**src/rtl/sensor_scan_controller.sv**
```systemverilog
// Sensor chain scanner: parallel-loads the sensor shift-register chain, clocks
// out 32 bits MSB-first, and debounces the frames into a stable board image.
module sensor_scan_controller #(
  parameter int unsigned CLK_DIV       = 50,
  parameter int unsigned STABLE_FRAMES = 3
) (
  input  logic        clock,
  input  logic        reset,
  input  logic        enable,
  input  logic        in_val,
  output logic        sr_clk,
  output logic        parallel_mode,
  output logic [31:0] raw_frame,
  output logic        frame_done,
  output logic [31:0] board_out,
  output logic        board_changed,
  output logic        busy
);

  typedef enum logic [2:0] {IDLE, LOAD, LOW, HIGH, DONE} state_t;

  localparam logic [15:0] PHASE_LAST = 16'(CLK_DIV - 1);
  localparam logic [3:0]  STABLE_MAX = 4'(STABLE_FRAMES);

  state_t      state;
  state_t      state_next;
  logic [15:0] phase;
  logic [4:0]  bit_idx;
  logic [31:0] shift;
  logic [3:0]  stable;
  logic [3:0]  stable_next;
  logic        phase_end;
  logic        accept;

  // State register.
  always_ff @(posedge clock) begin
    if (reset) state <= IDLE;
    else       state <= state_next;
  end

  // Next-state decode and the per-state chain control outputs.
  always_comb begin
    state_next    = state;
    sr_clk        = 1'b0;
    parallel_mode = 1'b0;
    frame_done    = 1'b0;
    busy          = (state != IDLE);
    phase_end     = (phase == PHASE_LAST);
    case (state)
      IDLE: if (enable) state_next = LOAD;
      LOAD: begin
        parallel_mode = 1'b1;
        if (phase_end) state_next = LOW;
      end
      LOW:  if (phase_end) state_next = HIGH;
      HIGH: begin
        sr_clk = 1'b1;
        if (phase_end) state_next = (bit_idx == 5'd31) ? DONE : LOW;
      end
      DONE: begin
        frame_done = 1'b1;
        state_next = enable ? LOAD : IDLE;
      end
      default: state_next = IDLE;
    endcase
  end

  // Stability count for the frame just shifted, and whether it is accepted.
  always_comb begin
    stable_next = 4'd1;
    if (shift == raw_frame)
      stable_next = (stable >= STABLE_MAX) ? STABLE_MAX : stable + 4'd1;
    accept = (stable_next >= STABLE_MAX) && (shift != board_out);
  end

  // Phase timing, bit shifting and the frame/board registers.
  always_ff @(posedge clock) begin
    if (reset) begin
      phase         <= '0;
      bit_idx       <= '0;
      shift         <= '0;
      raw_frame     <= '0;
      board_out     <= '0;
      stable        <= '0;
      board_changed <= 1'b0;
    end else begin
      board_changed <= 1'b0;
      if (state == LOAD || state == LOW || state == HIGH)
        phase <= phase_end ? '0 : phase + 16'd1;
      else
        phase <= '0;
      if (state == LOAD && phase_end)
        bit_idx <= '0;
      if (state == HIGH && phase_end && bit_idx != 5'd31)
        bit_idx <= bit_idx + 5'd1;
      if (state == LOW && phase_end)
        shift <= {shift[30:0], in_val};
      if (state == DONE) begin
        raw_frame <= shift;
        stable    <= stable_next;
        if (accept) begin
          board_out     <= shift;
          board_changed <= 1'b1;
        end
      end
    end
  end

endmodule

```
**config.mk**
```make
export PLATFORM = asap7
export DESIGN_NAME = sensor_scan_controller
export DESIGN_NICKNAME = d
export VERILOG_FILES = /design/src/rtl/sensor_scan_controller.sv
export SDC_FILE = /design/constraint.sdc
export NUM_CORES = 1
export LEC_CHECK = 0
export BUFFER_PORTS_ARGS = -buffer_cell BUFx2_ASAP7_75t_R
export CAP_MARGIN = 5
export CORE_AREA = 1 1 12.7 15.8
export CORNER = TC
export CTS_CLUSTER_DIAMETER = 8
export DETAILED_ROUTE_END_ITERATION = 8
export DIE_AREA = 0 0 13.7 16.8
export PLACE_DENSITY = 0.8
export SETUP_SLACK_MARGIN = 15.0
export SLEW_MARGIN = 20
export SYNTH_ARGS = -nofsm -noshare
export SYNTH_HDL_FRONTEND = slang
export SYNTH_SLANG_ARGS = --single-unit
```
**constraint.sdc**
```tcl
# times in ps, capacitances in fF
create_clock -name clock -period 340 [get_ports clock]
set_input_delay 34 -clock clock [delete_from_list [all_inputs] [get_ports clock]]
set_output_delay 34 -clock clock [all_outputs]
set_load 3 [all_outputs]
```
==> results of run 1 <==
[state kept, by name, indices dropped and copies added (netlist names)]
register / flops
board_out: 32
state: 3
bit_idx: 5
board_changed: 1
phase: 16
raw_frame: 32
stable: 2
shift: 32
[layer usage]
layer | global-route usage [%] | wire, um | up-vias
M7 | 0 | 0 | -
M6 | 0 | 0 | 0
M5 | 3.64 | 84 | 0
M4 | 2.31 | 177 | 81
M3 | 24.1 | 1110 | 427
M2 | 21.6 | 656 | 3571
M1 | - | - | 2466
[path summary, 6_finish.rpt]
path,endpoint
worst max register to register,board_out[23]$_SDFFE_PP0P_
worst min-delay path,bit_idx[2]$_SDFFE_PP0P_
worst max-delay path,board_out[23]$_SDFFE_PP0P_
worst min register to register,bit_idx[4]$_SDFFE_PP0P_
[logic make-up (layout without fill, tap and decap cells)]
| group | after synthesis | in the layout |
|---|---|---|
| compound gates | 121 | 121 |
| simple gates | 183 | 188 |
| flops | 123 | 123 |
| xor+xnor | 64 | 64 |
| buf+inv | 170 | 299 |
[critical path: cells and delay by family (launching register included)]
| kind | cells | cell delay [ps] |
|---|---|---|
| AO/OA/AOI/OAI | 1 | 23 |
| XOR/XNOR | 1 | 29 |
| buffers and inverters | 2 | 56 |
| flip-flops | 1 | 60 |
| AND/OR/NAND/NOR | 4 | 142 |
[synthesized netlist by cell type]
cell type,instances
XOR2x2,31
OAI21x1,4
AND3x1,14
BUFx2,35
BUFx12f,1
AOI21x1,4
AO21x1,7
AND4x1,33
NOR2x1,5
OR2x2,7
OR4x1,10
BUFx3,17
AOI211x1,22
NAND3x2,2
AND5x1,8
AO221x1,2
XNOR2x2,32
INVx1,104
AND3x2,1
OR5x1,5
AOI221x1,12
XOR2x1,1
OA21x2,3
AO22x1,1
DFFHQNx1,123
NAND2x1,75
OR4x2,1
AND2x2,7
BUFx4f,4
BUFx6f,9
OR3x1,15
OA211x2,66
[final cells by class]
| cell class | instances | area (sq um) | share of cell area, % |
|---|---|---|---|
| Inverter | 104 | 4.58 | 4.20 |
| Clock buffer | 30 | 5.42 | 4.98 |
| Tap cell | 108 | 3.15 | 2.89 |
| Multi-Input combinational cell | 373 | 45.8 | 42.1 |
| Sequential cell | 123 | 35.9 | 32.9 |
| Clock inverter | 2 | 0.146 | 0.134 |
| Timing Repair Buffer | 163 | 14.0 | 12.8 |
[power groups by stage]
stage,combinational (mW),sequential (mW),clock [mW]
after floorplan,0.0132,0.445,0
after global placement,0.0149,0.445,0
after detailed placement,0.0150,0.445,0
after CTS,0.0177,0.433,0.496
after global routing,0.0190,0.432,0.512
final,0.0183,0.432,0.494
[per-stage QoR]
step	area, sq um	std cells	setup TNS [ps]	utilization [%]
floorplan	90.6	661	0	-
global placement	97.9	830	-61.6	57.6
detailed placement	97.9	830	-190	57.6
CTS	107	891	0	63.0
global route	109	903	-6.22	64.1
finish	109	903	0	64.1
[what timing repair did]
item                                    in CTS  in global routing
endpoints found under the setup margin      35                 65
hold endpoints to repair                     7                  0
gates resized for setup                     18                 13
setup buffers                               15                 10
hold buffers                                 8                  0
gates cloned                                 6                  2
pin swaps                                   18                 10
==> impl_results.md, run 1 <==
* Die Ht at 16.8 um
* Top post-synthesis cells by area: DFFHQNx1 40%, OA211x2 8.5%, NAND2x1 7.2%
* Simple-Gate Fraction of Synth Area at 19.3%
* CTS max path bufs at 2
* Xor-xnor portion of the synthesized cell area at 11.4%
* Slowest stage delay, CP at 60 ps
* Final Cycle Share at 99.3%
* Area leader, netlist: DFFHQNx1
* H-tree lvl count at 4
* Pwr Density at 8670 nW/um^2
* Status: completed
* Switch Pwr at 0.185 mW
* Diode count at 0
* Warnings from Yosys at 1
* Detailed Route WL at 2030 um
* Hold Vio Cnt, Final at 0
* Total vias in the final route at 6,545
* Worst slew margin at 53.8%
* Synth top area share at 39.6%
* Die Area at 230 sq um
* Total gr overflow at 0
* HP Start: reset
* Clock power frac at 52.3%
* Sequential power share at 45.8%
* CP required at 401 ps
* I/O pin cnt at 73
* Initial core utilization at 53.2%
* Clock transition at the registers of the reported paths at 13 ps
* Gr usage total at 10.7%
* Routed Antenna Nets at 0
* Largest family of logic cells by synthesized area: simple AND/OR/NAND/NOR gates
* First-pass GRT wire length at 3120 um
* Worst min path class: primary input to register
* Worst setup EP type: register
* P&R area growth vs syn at 20.4%
* Total power at 0.945 mW
* Most frequent cells in the layout: 123 x DFFHQNx1, 102 x INVx1, 85 x BUFx2
* Max IR drop VDD at 3.51 mV
* Reg2Reg Depth at 8
* Post-synth cell types at 32
* Worst r2r src: shift[2]$_SDFFE_PP0P_
* CTS tree: built
* Final setup fails at 0
* Residual DRC count at 0
* Per-cell routed wire length at 2.25 um
* Setup ws final at 2.48 ps
* DRT iter0 DRCs at 223
* Site Rows at 54
* Setup WS pre-CTS at -12.1 ps
* Clock root buffer: BUFx4
* CP Cell Sequence: BUFx3 > XNOR2x2 > AND4x1 > AND5x1 > AND4x2 > BUFx6f > NAND3x2 > AOI221x1
* #FFs+latches synth at 123
* CTS buffer count at 17
* Register area share after synthesis at 39.6%
* Most common cell after layout, fill and taps aside: DFFHQNx1
* Slew Viols, Final at 0
* DR pass1 iterations at 3
* DR vias/cell at 7.25
* Cell Int Power at 0.760 mW
* Post-Syn Instances at 661
* Clk sinks at 123
* CP max stage cell: DFFHQNx1
* Critical path origin: shift[2]$_SDFFE_PP0P_
* Filler cells at 777
* Worst hold stages at 4
* Worst Max-Slew Pin Slew at 148 ps
* Flop2flop setup slack at 2 ps
* NumNets Final at 786
* Compound-Gate Fraction of Synth Area at 18.0%
* Max Cap Viol at 0
* Number of global-route vias before repair at 6,163
* Worst-path fanout max at 7
* HPWL Detailed at 1360 um
* Net Count, Synth at 665
* Share of layout cells above drive strength 1 at 45.0%
* Cell Area, Synth at 90.5 sq um
* Leakage power at 123 nW
* Data arrival, critical path at 399 ps
* GP Congestion at 0.563
* Adder-Cell Fraction of Synth Area at 0%
* Largest net degree at the start of global routing at 68
* Worst setup SP type: register
* Fmax at 2.96 GHz
* Final setup skew at 4.93 ps
* Hold WS at 14.6 ps
* Skew-Pair Late Insertion Delay at 84 ps
* Mean area per synthesized cell at 0.137 sq um
* Critical path type: register to register
* Horiz. Die Dim at 13.7 um
* Port Buffers at 72
* Gate power share at 1.9%
* Period minus WS final at 338 ps
* RSZ-0062 raised after global routing: true
* Core area at 170 sq um
* Switching Share at 19.5%
No activity file was read; power rests on OpenSTA's default activity.
==> run 2: changes to the inputs <==
CORE_AREA = 1 1 12.2 15.2   (was 1 1 12.7 15.8)
DIE_AREA = 0 0 13.2 16.2   (was 0 0 13.7 16.8)
MAX_ROUTING_LAYER = M5   (was unset)
PLACE_DENSITY = 0.82   (was 0.8)
clock period = 370 ps   (was 340 ps; I/O delays follow)
==> run 2 against run 1 <==
Effect of this change: first-iteration DRC count fell by 42%; fmax fell by 6.0%; global-route usage rose by 2.8 points; setup slack improved by 8.6 ps; non-clock buffer count fell by 32; critical path type unchanged; largest power group unchanged; clock skew rose by 3.6 ps; total power fell by 12%; flip-flop and latch count did not move; hold slack got worse by 12 ps; wire length fell by 11%; register-to-register slack improved by 9 ps; cell count fell by 4.5%.
==> impl_results.md, run 2 (same netlist as run 1, synthesis figures left out) <==
* First-pass GRT wire length at 2820 um (-9.5%)
* RSZ-0062 raised after global routing: true
* Clock power frac at 50.1% (-2.2 points)
* Site Rows at 52 (-3.7%)
* Most used cell, CP: NAND2x1
* Diode count at 0 (unchanged)
* Share of layout cells above drive strength 1 at 42.2% (-2.8 points)
* Worst r2r src: phase[2]$_SDFF_PP0_
* DR vias/cell at 7.12 (-1.7%)
* Slowest stage delay, CP at 68 ps (+8 ps)
* Placed cell area at 96.3 sq um (-1.6%)
* Die Area at 214 sq um (-7.1%)
* Slew Viols, Final at 0 (unchanged)
* Final setup skew at 8.48 ps (+3.55 ps)
* Routed Antenna Nets at 0 (unchanged)
* Residual DRC count at 0 (unchanged)
* CTS buffer count at 17 (unchanged)
* Filler cells at 704 (-9.4%)
* Port Buffers at 72 (unchanged)
* Leakage power at 113 nW (-8.5%)
* Die Ht at 16.2 um (-3.6%)
* Reg2Reg Depth at 7 (-1)
* Total vias in the final route at 6,139 (-6.2%)
* Most frequent cells in the layout: 118 x DFFHQNx1, 102 x INVx1, 82 x BUFx2
* Per-cell routed wire length at 2.10 um (-6.5%)
* Cell Int Power at 0.658 mW (-13%)
* Fmax at 2.79 GHz (-6.0%)
* NumNets Final at 749 (-4.7%)
* Pwr Density at 8020 nW/um^2 (-7.5%)
* Total gr overflow at 0 (unchanged)
* Final Cycle Share at 97.0% (-2.3 points)
* CTS tree: built
* Switch Pwr at 0.171 mW (-7.6%)
* Sequential power share at 47.9% (+2.1 points)
* Clock transition at the registers of the reported paths at 14 ps (about the same)
* Worst slew margin at 53.2% (-0.66 points)
* Wl on M2 at 608 um (-7.3%)
* Worst setup SP type: register
* Largest net degree at the start of global routing at 57 (-16%)
* Worst Max-Slew Pin Slew at 150 ps (+2.12 ps)
* Worst reg2reg endpoint: shift[26]$_SDFFE_PP0P_
* Initial core utilization at 58.0% (+4.7 points)
* Hold endpoint: state[2]$_SDFFE_PP0P_
* Core area at 156 sq um (-8.2%)
* Worst-path fanout max at 56 (+49)
* Most common cell after layout, fill and taps aside: DFFHQNx1
* DR top layer: M5
* Worst setup EP type: register
* I/O pin cnt at 73 (unchanged)
* Max Cap Viol at 0 (unchanged)
* Switching Share at 20.6% (+1.0 points)
* Number of global-route vias before repair at 5,766 (-6.4%)
* Setup WS pre-CTS at 16.7 ps (+28.8 ps)
* Flop2flop setup slack at 11 ps (+9 ps)
* Gr usage total at 13.5% (+2.8 points)
* P&R area growth vs syn at 14.2%
* CP required at 437 ps (+36 ps)
* Hold Vio Cnt, Final at 0 (unchanged)
* Total length of routed M4 wires at 163 um (-7.9%)
* Status: completed
* Clock root buffer: BUFx4
* Sum of negative setup slack at 0 ps (unchanged)
* Largest registers: board_out: 32 flops, raw_frame: 32 flops, shift: 32 flops
* Skew-Pair Late Insertion Delay at 86 ps (+2 ps)
* DR pass1 iterations at 4 (+1)
* Data arrival, critical path at 426 ps (+28 ps)
* Final setup fails at 0 (unchanged)
* Period minus WS final at 359 ps (+21.4 ps)
* Detailed Route WL at 1810 um (-11%)
* CP Cell Sequence: AND4x1 > AND5x1 > NAND2x1 > OR4x1 > BUFx10 > NAND2x1 > OA211x2
* Horiz. Die Dim at 13.2 um (-3.6%)
* CP max stage cell: DFFHQNx1
* DR WL M3 at 988 um (-11%)
* Max IR drop VDD at 6.19 mV (+76%)
* Gate power share at 2.0% (about the same)
* HPWL Detailed at 1300 um (-4.0%)
* Worst hold stages at 4 (unchanged)
* Clk sinks at 123 (unchanged)
* DRT iter0 DRCs at 129 (-42%)
* Critical path type: register to register
* GP Congestion at 0.592 (+5.3%)
* HP Start: reset
* Worst min path class: primary input to register
* Setup ws final at 11.1 ps (+8.60 ps)
* H-tree lvl count at 4 (unchanged)
* Design area at 103 sq um (-5.2%)
* CTS max path bufs at 2 (unchanged)
==> run 2: layer usage <==
layer / vias to the layer above / track usage (%)
M2: 3308 / 21.0
M4: 65 / 3.05
M7: - / -
M1: 2386 / -
M6: 0 / -
M3: 380 / 23.1
M5: 0 / 2.97
==> run 2: power groups by stage <==
| stage | Combinational (mW) | Clock [mW] | Sequential (mW) |
|---|---|---|---|
| 6_report | 0.0166 | 0.415 | 0.397 |
| 4_1_cts | 0.0163 | 0.415 | 0.397 |
| 3_5_place_dp | 0.0145 | 0 | 0.409 |
| 3_3_place_gp | 0.0143 | 0 | 0.409 |
| 5_1_grt | 0.0173 | 0.428 | 0.396 |
| 2_1_floorplan | 0.0122 | 0 | 0.409 |
==> run 2: stage by stage <==
stage	power [mW]	utilization, %	hold slack, ps	std cells
global route	0.842	66.2	0.385	862
CTS	0.829	65.6	0.913	853
detailed placement	0.423	61.7	62.5	809
floorplan	0.421	-	48.9	661
global placement	0.423	61.7	61.3	809
finish	0.829	66.2	2.11	862
==> run 2: layout make-up <==
class                   instances  area, sq um  share of cell area [%]
multi-input cells             368         44.1                    42.7
flip-flops and latches        123         35.9                    34.8
repair buffers                131         10.7                    10.3
clock buffers                  28         4.74                    4.59
inverters                     104         4.58                    4.43
well taps                     104         3.03                    2.93
clock inverters                 4        0.292                   0.282
==> run 2: worst max path at each step <==
stage	startpoint	end	cells past startpoint
after CTS	shift[0]$_SDFFE_PP0P_	board_out[5]$_SDFFE_PP0P_	7
final	phase[2]$_SDFF_PP0_	shift[26]$_SDFFE_PP0P_	7
after detailed placement	shift[18]$_SDFFE_PP0P_	board_out[3]$_SDFFE_PP0P_	7
after floorplan	phase[7]$_SDFF_PP0_	shift[26]$_SDFFE_PP0P_	8
after global placement	shift[18]$_SDFFE_PP0P_	board_out[1]$_SDFFE_PP0P_	7
after global routing	board_out[12]$_SDFFE_PP0P_	board_out[5]$_SDFFE_PP0P_	7
==> run 2: worst max-delay path: cells and delay by family, from the launching register on <==
family / cells / cell delay (ps)
compound gates: 1 / 31
flops: 1 / 68
buf+inv: 1 / 32
simple gates: 5 / 173
==> run 2: timing repair <==
| action | CTS | global route |
|---|---|---|
| pin swaps | 1 | 2 |
| setup buffers | 7 | 8 |
| hold buffers | 5 | 1 |
| endpoints found under the setup margin | 30 | 28 |
| resized for setup | 5 | 4 |
| hold endpoints to repair | 7 | 1 |
==> run 3: changes to the inputs <==
CORE_AREA = 1 1 12.1 15.1   (was 1 1 12.2 15.2)
DIE_AREA = 0 0 13.1 16.1   (was 0 0 13.2 16.2)
PLACE_DENSITY = 0.84   (was 0.82)
clock period = 430 ps   (was 370 ps; I/O delays follow)
==> run 3 against run 2 <==
Effect of this change: fmax fell by 8.1%; wire length fell by 0.66%; non-clock buffer count fell by 42; critical endpoint is now board_out[1]$_SDFFE_PP0P_; via count fell by 1.5%; clock power rose by 1%; largest cell class unchanged.
==> impl_results.md, run 3 (same netlist as run 1, synthesis figures left out) <==
* Status: completed
* Total gr overflow at 0 (unchanged)
* Critical path type: register to register
* Residual DRC count at 0 (unchanged)
* GP Congestion at 0.645 (+9.0%)
* Clock transition at the registers of the reported paths at 14 ps (about the same)
* I/O pin cnt at 73 (unchanged)
* RSZ-0062 raised after global routing: false
* Total power at 0.776 mW (-6.3%)
* Worst setup SP type: register
* Gr usage total at 13.7% (+0.24 points)
* Leakage power at 105 nW (-6.6%)
* Placed cell area at 93.9 sq um (-2.5%)
* Final setup skew at 5.13 ps (-3.35 ps)
* Setup ws final at 39.6 ps (+28.5 ps)
* Fmax at 2.56 GHz (-8.1%)
* CTS buffer count at 17 (unchanged)
* DRT iter0 DRCs at 129 (unchanged)
* Largest net degree at the start of global routing at 66 (+16%)
* Number of global-route vias before repair at 5,585 (-3.1%)
* Setup bufs post-CTS at 0 (-7)
* Filler cells at 723 (+2.7%)
* Clk sinks at 123 (unchanged)
* Worst min path class: primary input to register
* Setup WS pre-CTS at 48.9 ps (+32.2 ps)
* Max Cap Viol at 0 (unchanged)
* NumNets Final at 707 (-5.6%)
* DR pass1 iterations at 4 (unchanged)
* Per-cell routed wire length at 2.20 um (+4.8%)
* Share of layout cells above drive strength 1 at 38.0% (-4.2 points)
* Worst slew margin at 54.4% (+1.2 points)
* Horiz. Die Dim at 13.1 um (-0.76%)
* Die Area at 211 sq um (-1.4%)
* Pwr Density at 7740 nW/um^2 (-3.6%)
* Final non-filler cell total at 817 (-5.2%)
* Slowest stage delay, CP at 75 ps (+8 ps)
* Final Cycle Share at 90.8% (-6.2 points)
* Initial core utilization at 59.4% (+1.4 points)
* Routed Antenna Nets at 0 (unchanged)
* Core area at 152 sq um (-2.4%)
* Hold Vio Cnt, Final at 0 (unchanged)
* Detailed Route WL at 1800 um (-0.66%)
* Die Ht at 16.1 um (-0.62%)
* Skew-Pair Late Insertion Delay at 83 ps (-3 ps)
* CP max stage cell: DFFHQNx1
* Sum of negative setup slack at 0 ps (unchanged)
* Worst setup EP type: register
* Final setup fails at 0 (unchanged)
* Placed cells at 781 (-3.5%)
* CP Cell Sequence: XOR2x1 > AO221x1 > OR5x1 > OR4x2 > NAND3x2 > AOI211x1
* Max IR drop VDD at 6.35 mV (+2.5%)
* Design area at 100 sq um (-2.9%)
* Total vias in the final route at 6,045 (-1.5%)
* Hold WS at 6.96 ps (+4.84 ps)
* Site Rows at 51 (-1.9%)
* CTS max path bufs at 2 (unchanged)
* Data arrival, critical path at 459 ps (+33 ps)
* CP required at 499 ps (+62 ps)
* H-tree lvl count at 4 (unchanged)
* HPWL Detailed at 1300 um (-0.38%)
* Period minus WS final at 390 ps (+31.5 ps)
* First-pass GRT wire length at 2820 um (about the same)
* CTS tree: built
* Largest registers: board_out: 32 flops, raw_frame: 32 flops, shift: 32 flops
* Clock root buffer: BUFx4
* Worst-path fanout max at 20 (-64%)
* P&R area growth vs syn at 10.9%
* Final core occ at 65.8% (-0.32 points)
* Slew Viols, Final at 0 (unchanged)
* Most frequent cells in the layout: 123 x DFFHQNx1, 103 x INVx1, 80 x BUFx2
* Worst Max-Slew Pin Slew at 146 ps (-3.91 ps)
* DR vias/cell at 7.40 (+3.9%)
* Diode count at 0 (unchanged)
* Port Buffers at 72 (unchanged)
* Most common cell after layout, fill and taps aside: DFFHQNx1
run 3: final cells by class:
type / instances / area, sq um / area share [%]
inverter: 104 / 4.58 / 4.56
tap: 102 / 2.97 / 2.96
timing repair buffer: 89 / 6.84 / 6.81
multi-input combinational: 368 / 44.1 / 43.9
sequential: 123 / 35.9 / 35.7
clock buffer: 31 / 6.04 / 6.01
run 3: timing repair:
item	in CTS	in global routing
resized for setup	0	2
hold buffers	5	0
endpoints found under the setup margin	0	1
endpoints found under the hold margin	6	0
run 3: final timing paths:
| path | start | end | slack (ps) | cells after the start |
|---|---|---|---|---|
| worst max register to register | shift[12]$_SDFFE_PP0P_ | board_out[1]$_SDFFE_PP0P_ | 40 | 6 |
| worst min register to register | board_out[27]$_SDFFE_PP0P_ | board_out[27]$_SDFFE_PP0P_ | 64 | 1 |
| worst min-delay path | enable | state[0]$_SDFFE_PP0P_ | 7 | 4 |
| worst max-delay path | shift[12]$_SDFFE_PP0P_ | board_out[1]$_SDFFE_PP0P_ | 40 | 6 |
run 3: critical path, delay by kind of cell (launching register included):
family / cells / cell delay (ps)
simple gates: 3 / 183
flops: 1 / 75
xor+xnor: 1 / 36
compound gates: 2 / 76
run 3: layer usage:
| metal | wire (um) | vias to the layer above | GRT usage [%] |
|---|---|---|---|
| M1 | - | 2300 | - |
| M2 | 609 | 3301 | 22.6 |
| M3 | 959 | 375 | 22.0 |
| M4 | 157 | 69 | 2.67 |
| M5 | 74 | 0 | 4.05 |
| M6 | 0 | 0 | - |
| M7 | 0 | - | - |
run 3: power by group:
group	internal (mW)	switching (mW)	leakage (nW)
registers	0.341	0.000811	26.9
clock network	0.286	0.136	8.92
logic	0.00362	0.00907	69.6
total	0.631	0.145	105
